[src/rtl/approx_mult_error_monitor.sv]
// Error monitor for an 8x8 approximate multiplier: accumulates error-distance
// statistics over a fixed window of samples and reports them via valid/ready.
module approx_mult_error_monitor #(
  parameter int unsigned WIDTH  = 8,
  parameter int unsigned WINDOW = 256,
  parameter int unsigned ACC_W  = 32,
  parameter int unsigned CNT_W  = 9
) (
  input  logic                 clk,
  input  logic                 rst,
  input  logic                 start,
  input  logic                 in_valid,
  output logic                 in_ready,
  input  logic [WIDTH-1:0]     in_a,
  input  logic [WIDTH-1:0]     in_b,
  input  logic [2*WIDTH-1:0]   in_approx,
  output logic                 busy,
  output logic                 res_valid,
  input  logic                 res_ready,
  output logic [CNT_W-1:0]     err_count,
  output logic [ACC_W-1:0]     err_sum,
  output logic [2*WIDTH-1:0]   err_max,
  output logic [CNT_W-1:0]     sample_count
);

  localparam int unsigned PW = 2 * WIDTH;
  localparam int unsigned SW = ACC_W + 1;

  typedef enum logic [1:0] {IDLE, RUN, DRAIN, REPORT} state_t;

  state_t         state;
  logic           s1_valid;
  logic [PW-1:0]  s1_ed;

  logic           accept;
  logic           last;
  logic [PW-1:0]  exact;
  logic [PW-1:0]  ed_next;
  logic [SW-1:0]  sum_ext;

  // Exact product and absolute error distance of the sample being accepted.
  assign accept  = in_valid & in_ready;
  assign last    = (sample_count == CNT_W'(WINDOW - 1));
  assign exact   = PW'(in_a) * PW'(in_b);
  assign ed_next = (in_approx >= exact) ? (in_approx - exact) : (exact - in_approx);
  // One extra bit exposes the carry used for saturation.
  assign sum_ext = {1'b0, err_sum} + SW'(s1_ed);

  always_ff @(posedge clk) begin
    if (rst) begin
      state        <= IDLE;
      in_ready     <= 1'b0;
      busy         <= 1'b0;
      res_valid    <= 1'b0;
      s1_valid     <= 1'b0;
      s1_ed        <= '0;
      err_count    <= '0;
      err_sum      <= '0;
      err_max      <= '0;
      sample_count <= '0;
    end else begin
      // Stage 1: capture the error distance of an accepted sample.
      s1_valid <= accept;
      if (accept) begin
        s1_ed        <= ed_next;
        sample_count <= sample_count + CNT_W'(1);
      end

      // Stage 2: fold the stage-1 result into the window statistics.
      if (s1_valid) begin
        err_sum <= sum_ext[ACC_W] ? {ACC_W{1'b1}} : sum_ext[ACC_W-1:0];
        if (s1_ed != '0) err_count <= err_count + CNT_W'(1);
        if (s1_ed > err_max) err_max <= s1_ed;
      end

      case (state)
        IDLE: begin
          if (start) begin
            state        <= RUN;
            in_ready     <= 1'b1;
            busy         <= 1'b1;
            err_count    <= '0;
            err_sum      <= '0;
            err_max      <= '0;
            sample_count <= '0;
          end
        end
        RUN: begin
          if (accept && last) begin
            in_ready <= 1'b0;
            state    <= DRAIN;
          end
        end
        DRAIN: begin
          if (!s1_valid) begin
            res_valid <= 1'b1;
            state     <= REPORT;
          end
        end
        REPORT: begin
          if (res_ready) begin
            res_valid <= 1'b0;
            busy      <= 1'b0;
            state     <= IDLE;
          end
        end
        default: state <= IDLE;
      endcase
    end
  end

endmodule
[config.mk]
export PLATFORM = ihp-sg13g2
export DESIGN_NAME = approx_mult_error_monitor
export DESIGN_NICKNAME = d
export VERILOG_FILES = /design/src/rtl/approx_mult_error_monitor.sv
export SDC_FILE = /design/constraint.sdc
export NUM_CORES = 1
export LEC_CHECK = 0
export BUFFER_PORTS_ARGS = -buffer_cell sg13g2_buf_2
export CAP_MARGIN = 10
export CORE_ASPECT_RATIO = 0.5
export CORE_MARGIN = 18
export CORE_UTILIZATION = 50
export DETAILED_ROUTE_END_ITERATION = 8
export GPL_TIMING_DRIVEN = 0
export MAX_ROUTING_LAYER = Metal4
export PLACE_DENSITY = 0.84
export SLEW_MARGIN = 20
export SYNTH_ARGS = -nofsm -noshare
export SYNTH_HDL_FRONTEND = slang
export SYNTH_SLANG_ARGS = --single-unit
[constraint.sdc]
create_clock -name clk -period 3.8 [get_ports clk]
set_input_delay 0.57 -clock clk [delete_from_list [all_inputs] [get_ports clk]]
set_output_delay 0.57 -clock clk [all_outputs]
set_load 0.005 [all_outputs]
==> out/summary.txt, run 1 <==
status = finished, violations left
failing checks = fanout limit, setup timing
vias in the first global route = 9,839
Tap Count = 0
Metal4 wire length = 2750 microns
via count = 10,500
final setup fails = 15
vias per cell = 6.01
I/O Buffers = 91
CTS tree = done
clock sink total = 88
CTS max path bufs = 2
number of distinct library cells after synthesis = 37
final worst-path cycle share = 1.05
P&R area growth vs syn = 24.2%
Clock Root Buffer = buf_8
Max-slew headroom = 0.867
GR Util All Layers = 0.137
Setup WS pre-CTS = -1.16 ns
Hold Slack = 0.295 ns
diodes inserted = 0
reg2reg end = err_sum[29]
sequential element share of the synthesized area = 0.255
Remaining DRCs = 0
Pwr Density = 209 nW/um^2
Mapped Cells = 1,381
clock slew at reported path FFs = 0.03 ns
Static Leak = 892 nW
Core Region = 33,400 sq um
Slowest-stage cell, CP = o21ai_1
Fin Clk Skew = 0.00680 ns
endpoints failing hold = 0
Worst Hold End = err_sum[26]
final max-slew violation count = 0
Min-Delay Path Class = reg -> reg
R2R setup slack = 0.33 ns
slew at the pin closest to its max-slew limit = 0.333 ns
path depth of the worst reg2reg path = 24
critical path class = in -> reg
reg2reg start = s1_ed[0]
cts bufs inserted = 17
initial antenna violation count = 0
Initial Util = 0.507
IR drop worst, VDD = 5.72 mV
Worst-Skew Late Latency = 0.29 ns
Die X-Extent = 296 microns
CP max stage delay = 0.19 ns
crit path capture type = register
Yosys reg bits = 88
WP data arrival = 4.15 ns
Hold Path Stages = 2
Main synth FF type = dfrbpq_1
global route overflow = 0
IO Pins = 106
Ys Warns = 1
Crit Path Max Fanout = 8
H-tree Lvls = 4
max-fanout violation count = 1
dpl hpwl = 28,700 microns
Avg Synthesized Cell Area = 12.2 sq um
overall power = 4.39 mW
Metal2 wire length = 20,800 microns
RSZ-0062 raised after global routing = yes
fmax = 251 MHz
fill count = 1,819
first-pass iteration count of the detailed router = 5
share of cells above drive strength 1 = 0.129
final worst slack = -0.187 ns
Metal3 WL post-DR = 15,200 microns
final setup TNS = -1.79 ns
minimum clock period after layout = 3.99 ns
Final #Nets = 1,778
worst path required time = 3.96 ns
Wirelength per Cell = 22.2 microns
hold path start = err_sum[26]
global-route wire length before repair = 60,500 microns
DRT iter0 DRCs = 794
antenna-violating nets left = 0
CP startpoint kind = primary input
WL final = 38,700 microns
CTS Hold Buffers Added = 0
Die ar. = 49,100 sq um
Die H = 166 microns
Synth Cell Area = 16,900 sq um
site row count = 34
gpl congestion = 0.616
largest net degree at the start of global routing = 17
Max-Cap Viols = 0
## cells in the mapped netlist, types with 22 or more instances
library cell | count | share of area
a21o_1 | 36 | 0.027
a21oi_1 | 123 | 0.066
a221oi_1 | 28 | 0.024
a22oi_1 | 27 | 0.017
and2_1 | 59 | 0.032
buf_1 | 70 | 0.030
dfrbpq_1 | 88 | 0.26
inv_1 | 66 | 0.021
mux2_1 | 22 | 0.024
nand2_1 | 169 | 0.073
nand2b_1 | 38 | 0.020
nand3_1 | 43 | 0.023
nor2_1 | 135 | 0.058
nor2b_1 | 29 | 0.016
nor3_1 | 51 | 0.027
o21ai_1 | 127 | 0.068
xnor2_1 | 96 | 0.082
xor2_1 | 43 | 0.037
## power breakdown
part	internal, mW	total [mW]	switching [mW]
Combinational	0.953	2.14	1.19
Sequential	1.30	1.31	0.0131
Clock	0.636	0.933	0.297
Total	2.89	4.39	1.50
## cell type report
class	count	area (sq um)	area share
inverter	66	359	0.0171
tie	88	639	0.0304
timing repair buffer	261	2500	0.119
clock buffer	17	749	0.0357
multi-input combinational	1124	11400	0.541
buffer	95	1030	0.0489
clock inverter	8	43.5	0.00207
sequential	88	4310	0.205
## layer usage
| layer | track usage | vias up | share of wire |
|---|---|---|---|
| Metal5 | - | - | 0 |
| Metal4 | 0.000438 | 0 | 0.071 |
| Metal3 | 0.141 | 471 | 0.39 |
| Metal2 | 0.268 | 4629 | 0.54 |
| Metal1 | - | 5402 | - |
## critical path: cells and delay by family
family / cells / cell delay (ns)
buf+inv: 15 / 1.36
compound gates: 10 / 1.23
simple gates: 7 / 0.88
mux: 1 / 0.10
## stage by stage
step,utilization,std cells,instance area [sq um]
detailed placement,0.562,1614,18800
CTS,0.617,1713,20600
global placement,0.550,1559,18400
floorplan,-,1468,17500
finish,0.629,1747,21000
global route,0.629,1747,21000
## worst max path at each step
stage            start  slack (ns)         to
2_1_floorplan  in_b[2]        0.04  s1_ed[14]
3_3_place_gp   in_a[1]       -0.52  s1_ed[10]
3_5_place_dp   in_a[2]       -1.16  s1_ed[12]
4_1_cts        in_a[2]       -0.01   s1_ed[5]
5_1_grt        in_a[0]       -0.39  s1_ed[10]
6_report       in_b[3]       -0.19  s1_ed[10]
## cells in the final DEF (no fill, tap or decap), types with 34 or more instances in the layout
master    netlist  layout
buf_1          70     193
nand2_1       169     158
nor2_1        135     130
o21ai_1       127     127
buf_2          15     123
a21oi_1       123     116
xnor2_1        96      96
tiehi           1      88
dfrbpq_1       88      87
inv_1          66      74
and2_1         59      57
nor3_1         51      48
nand3_1        43      43
xor2_1         43      43
nand2b_1       38      37
a21o_1         36      34
## timing repair
item | in CTS | in global routing
setup buffers | 79 | 40
setup endpoints to repair | 15 | 21
gates resized for setup | 83 | 33
gates cloned | 0 | 0
pin swaps | 57 | 79
## logic make-up after synthesis
family          count (synthesis)  synth area share
compound gates                344             0.205
xor+xnor                      139             0.119
buf+inv                       168            0.0803
flops                          88             0.255
mux                            23            0.0259
other cells                     1          0.000429
simple gates                  618             0.314
## sequential cells by signal (all words and copies together), names as in the netlist
name and flops:
err_count 9, err_max 16, state 2, err_sum 32, busy 1, s1_ed 16
in_ready 1, s1_valid 1, res_valid 1, sample_count 9
Power figures use the tool's default switching activity.
==> inputs of run 2 (changes only) <==
Settings changed: CORE_UTILIZATION 50 to 46, PLACE_DENSITY 0.84 to 0.79.
==> run 2 against run 1 <==
Net effect:
- the run still ends with fanout limit, setup timing unresolved
- final area increased by 0.29%
- sequential cell count unchanged
- first-iteration DRC count decreased by 15%
- sequential power about the same
- clock skew increased by 0.0018 ns
- non-clock buffer count decreased by 5
- critical endpoint is now s1_ed[6]
==> out/summary.txt, run 2 (synthesis results as in run 1) <==
status = finished, violations left
CP dominant cell by count = buf_2
CP top delay family = buffers and inverters
antenna-violating nets left = 0
fill count = 1,988
H-tree Lvls = 4
Metal2 wire length = 21,300 microns
WP data arrival = 4.16 ns
most frequent cells in the layout = buf_1, nand2_1, nor2_1, o21ai_1, buf_2
Buf+Inv Stages, Crit Path = 12
Max-slew headroom = 0.834
CTS Hold Buffers Added = 0
commonest non-fill, non-tap cell in the layout = buf_1
minimum clock period after layout = 4.00 ns
global-route wire length before repair = 60,600 microns
CTS tree = done
clock slew at reported path FFs = 0.03 ns
final worst slack = -0.195 ns
Setup WS pre-CTS = -1.17 ns
GR Util All Layers = 0.130
gpl congestion = 0.606
Metal3 WL post-DR = 15,000 microns
endpoints failing hold = 0
placed insts = 1,614
dpl hpwl = 28,900 microns
critical path class = in -> reg
worst path required time = 3.97 ns
final worst-path cycle share = 1.05
final setup TNS = -2.23 ns
P&R area growth vs syn = 24.6%
Max-Cap Viols = 0
final max-slew violation count = 0
Final #Nets = 1,773
CP max stage delay = 0.20 ns
Core Region = 35,800 sq um
Pwr Density = 208 nW/um^2
Remaining DRCs = 0
Die H = 172 microns
Fin Clk Skew = 0.00861 ns
final setup fails = 15
Worst-Skew Late Latency = 0.29 ns
slew at the pin closest to its max-slew limit = 0.416 ns
Metal4 wire length = 2570 microns
CP startpoint kind = primary input
CTS max path bufs = 2
WL final = 38,900 microns
initial antenna violation count = 0
clock sink total = 88
Die ar. = 52,700 sq um
DRT iter0 DRCs = 671
Wirelength per Cell = 22.3 microns
vias per cell = 5.97
cts bufs inserted = 17
fmax = 250 MHz
diodes inserted = 0
IR drop worst, VDD = 5.01 mV
global route overflow = 0
first-pass iteration count of the detailed router = 5
site row count = 35
share of cells above drive strength 1 = 0.129
vias in the first global route = 9,937
Tap Count = 0
crit path capture type = register
max-fanout violation count = 1
largest register by flop count = err_sum
Clock Root Buffer = buf_8
failing checks = fanout limit, setup timing
Min-Delay Path Class = reg -> reg
max reg flops = 32
Static Leak = 1050 nW
non-filler cells, final = 1,742
IO Pins = 106
largest net degree at the start of global routing = 17
Slowest-stage cell, CP = xor2_1
I/O Buffers = 91
Initial Util = 0.472
Crit Path Max Fanout = 8
via count = 10,400
RSZ-0062 raised after global routing = yes
Die X-Extent = 307 microns
Largest regs = err_sum (32), err_max (16), s1_ed (16)
run 2: changes by cell type in the layout (fill, tap and decap cells not counted), sizes merged:
| cell | previous run | this run |
|---|---|---|
| buf | 373 | 368 |
run 2: worst paths after layout:
path | startpoint | endpoint | slack (ns) | cells after the start
setup / recovery | in_b[5] | s1_ed[6] | -0.20 | 33
hold / removal | err_sum[21] | err_sum[21] | 0.30 | 2
setup reg to reg | s1_ed[0] | err_sum[29] | 0.38 | 24
hold reg to reg | err_sum[21] | err_sum[21] | 0.30 | 2
run 2: power by group:
| group | internal, mW | switching [mW] |
|---|---|---|
| Combinational | 0.973 | 1.17 |
| Clock | 0.636 | 0.299 |
| Sequential | 1.30 | 0.0110 |
run 2: worst min-delay path: cells and delay by family, from the launching register on:
| family | cells | cell delay (ns) |
|---|---|---|
| AO/OA/AOI/OAI | 1 | 0.05 |
| AND/OR/NAND/NOR | 1 | 0.04 |
| flip-flops | 1 | 0.18 |
run 2: stage by stage:
| step | utilization | cell area, sq um | hold WS (ns) | power, mW |
|---|---|---|---|---|
| after floorplan | - | 17500 | 0.282 | 2.73 |
| after global placement | 0.513 | 18400 | 0.291 | 3.00 |
| after detailed placement | 0.524 | 18800 | 0.300 | 3.07 |
| after CTS | 0.573 | 20500 | 0.307 | 4.21 |
| after global routing | 0.588 | 21100 | 0.322 | 4.66 |
| final | 0.588 | 21100 | 0.303 | 4.39 |
run 2: layout make-up:
class | count | area, sq um | area share
inverter | 66 | 359 | 0.0171
buffer | 97 | 1030 | 0.0489
clock inverter | 8 | 43.5 | 0.00207
clock buffer | 17 | 749 | 0.0356
tie | 88 | 639 | 0.0303
multi-input combinational | 1124 | 11400 | 0.539
sequential | 88 | 4310 | 0.205
timing repair buffer | 254 | 2570 | 0.122
run 2: repair_timing:
item,in CTS,in global routing
pin swaps,64,66
setup endpoints to repair,15,20
hold endpoints to repair,0,0
gates resized for setup,71,45
setup buffers,80,32
run 2: layer usage:
layer,vias up,share of wire,global-route usage
Metal4,0,0.066,0.00201
Metal5,-,0,-
Metal1,5395,-,-
Metal2,4586,0.55,0.254
Metal3,416,0.39,0.133
==> inputs of run 3 (changes only) <==
Settings changed: CTS_BUF_LIST set to sg13g2_buf_16.
==> run 3 against run 2 <==
Net effect:
- the flow still finishes with violations (fanout limit, setup timing)
- clock-buffer cell count stayed put
- final area increased by 0.68%
- setup slack worse by 0.12 ns
- hold slack got worse by 0.0012 ns
- power up 2.1%
- wire length grew 0.91%
- sequential cell count unchanged
- final cell count rose by 0.63%
- largest power group unchanged
- sequential share of layout area fell by 0.14 points
- register-to-register slack hardly changed
- die area did not move
==> out/summary.txt, run 3 (synthesis results as in run 1) <==
WP data arrival = 4.20 ns
commonest non-fill, non-tap cell in the layout = buf_1
RSZ-0062 raised after global routing = yes
vias in the first global route = 9,997
Die X-Extent = 307 microns
antenna-violating nets left = 0
Die ar. = 52,700 sq um
via count = 10,500
initial antenna violation count = 0
Final #Nets = 1,784
P&R area growth vs syn = 25.4%
Core Region = 35,800 sq um
clock sink total = 88
dpl hpwl = 28,900 microns
vias per cell = 6.01
WL final = 39,200 microns
Die H = 172 microns
CTS tree = done
final worst slack = -0.318 ns
CP max stage delay = 0.20 ns
GRT Metal2 Usage = 0.255
status = finished, violations left
fmax = 243 MHz
CTS max path bufs = 2
first-pass iteration count of the detailed router = 5
busiest grt layer = Metal2
final worst-path cycle share = 1.08
IO Pins = 106
largest register by flop count = err_sum
Remaining DRCs = 0
slew at the pin closest to its max-slew limit = 0.386 ns
Clock Root Buffer = buf_16
Setup WS pre-CTS = -1.17 ns
global route overflow = 0
Metal3 WL post-DR = 15,200 microns
final setup TNS = -3.91 ns
Max-Cap Viols = 0
worst path required time = 3.88 ns
Crit Path Max Fanout = 8
site row count = 35
DRT iter0 DRCs = 674
GR Util All Layers = 0.131
cts bufs inserted = 17
fill count = 1,977
Tap Count = 0
non-filler cells, final = 1,753
Fin Clk Skew = 0.00797 ns
IR drop worst, VDD = 5.08 mV
final setup fails = 15
endpoints failing hold = 0
I/O Buffers = 91
final max-slew violation count = 0
clock slew at reported path FFs = 0.02 ns
global-route wire length before repair = 60,900 microns
Wirelength per Cell = 22.4 microns
Worst Setup SP = in_b[5]
grt Metal4 use = 0.00368
crit path capture type = register
Max-slew headroom = 0.846
Metal4 wire length = 2680 microns
CP startpoint kind = primary input
Slowest-stage cell, CP = xor2_1
diodes inserted = 0
placed insts = 1,614
final instance area = 21,200 sq um
Pwr Density = 211 nW/um^2
Min-Delay Path Class = reg -> reg
share of cells above drive strength 1 = 0.132
Worst-Skew Late Latency = 0.21 ns
most frequent cells in the layout = buf_1, nand2_1, nor2_1, o21ai_1, buf_2
reg2reg start = s1_ed[0]
H-tree Lvls = 4
Initial Util = 0.472
Static Leak = 1040 nW
Metal2 wire length = 21,400 microns
largest net degree at the start of global routing = 17
overall power = 4.48 mW
failing checks = fanout limit, setup timing
gpl congestion = 0.606
GR Util Metal3 = 0.133
Largest regs = err_sum (32), err_max (16), s1_ed (16)
critical path class = in -> reg
placed cell area = 18,800 sq um
max-fanout violation count = 1
hold path start = err_sum[21]
minimum clock period after layout = 4.12 ns
max reg flops = 32
run 3: routing by layer:
metal | vias up | part of all wire
Metal5 | - | 0
Metal3 | 431 | 0.39
Metal2 | 4691 | 0.55
Metal4 | 0 | 0.068
Metal1 | 5421 | -
run 3: repair_timing:
action / CTS / global route
resized for setup: 74 / 50
setup buffers: 86 / 38
pin swaps: 65 / 81
endpoints found under the setup margin: 15 / 20
hold buffers: 0 / 0
run 3: path summary, 6_finish.rpt:
| path | depth (start not counted) | slack [ns] | to |
|---|---|---|---|
| setup / recovery | 33 | -0.32 | s1_ed[8] |
| hold / removal | 2 | 0.30 | err_sum[21] |
| setup reg to reg | 24 | 0.37 | err_sum[29] |
| hold reg to reg | 2 | 0.30 | err_sum[21] |
run 3: report_power, final:
part	total, mW	internal [mW]	switching [mW]
Combinational	2.22	1.01	1.20
Sequential	1.31	1.30	0.0110
Clock	0.950	0.651	0.298
Total	4.48	2.97	1.51
run 3: area by class of cell:
type	count	area (sq um)	area share
inverter	66	359	0.0169
buffer	97	1030	0.0486
sequential	88	4310	0.203
multi-input combinational	1124	11400	0.537
clock buffer	17	771	0.0364
timing repair buffer	265	2670	0.126
tie	88	639	0.0301
clock inverter	8	43.5	0.00205
run 3: metrics by stage:
| stage | hold slack, ns | util |
|---|---|---|
| 3_3_place_gp | 0.291 | 0.513 |
| 4_1_cts | 0.306 | 0.576 |
| 5_1_grt | 0.321 | 0.592 |
| 6_report | 0.301 | 0.592 |
| 3_5_place_dp | 0.300 | 0.524 |
| 2_1_floorplan | 0.282 | - |
run 3: critical path: cells and delay by family:
family	cells	cell delay [ns]
buf+inv	12	1.15
compound gates	10	1.12
xor+xnor	5	0.73
simple gates	6	0.65
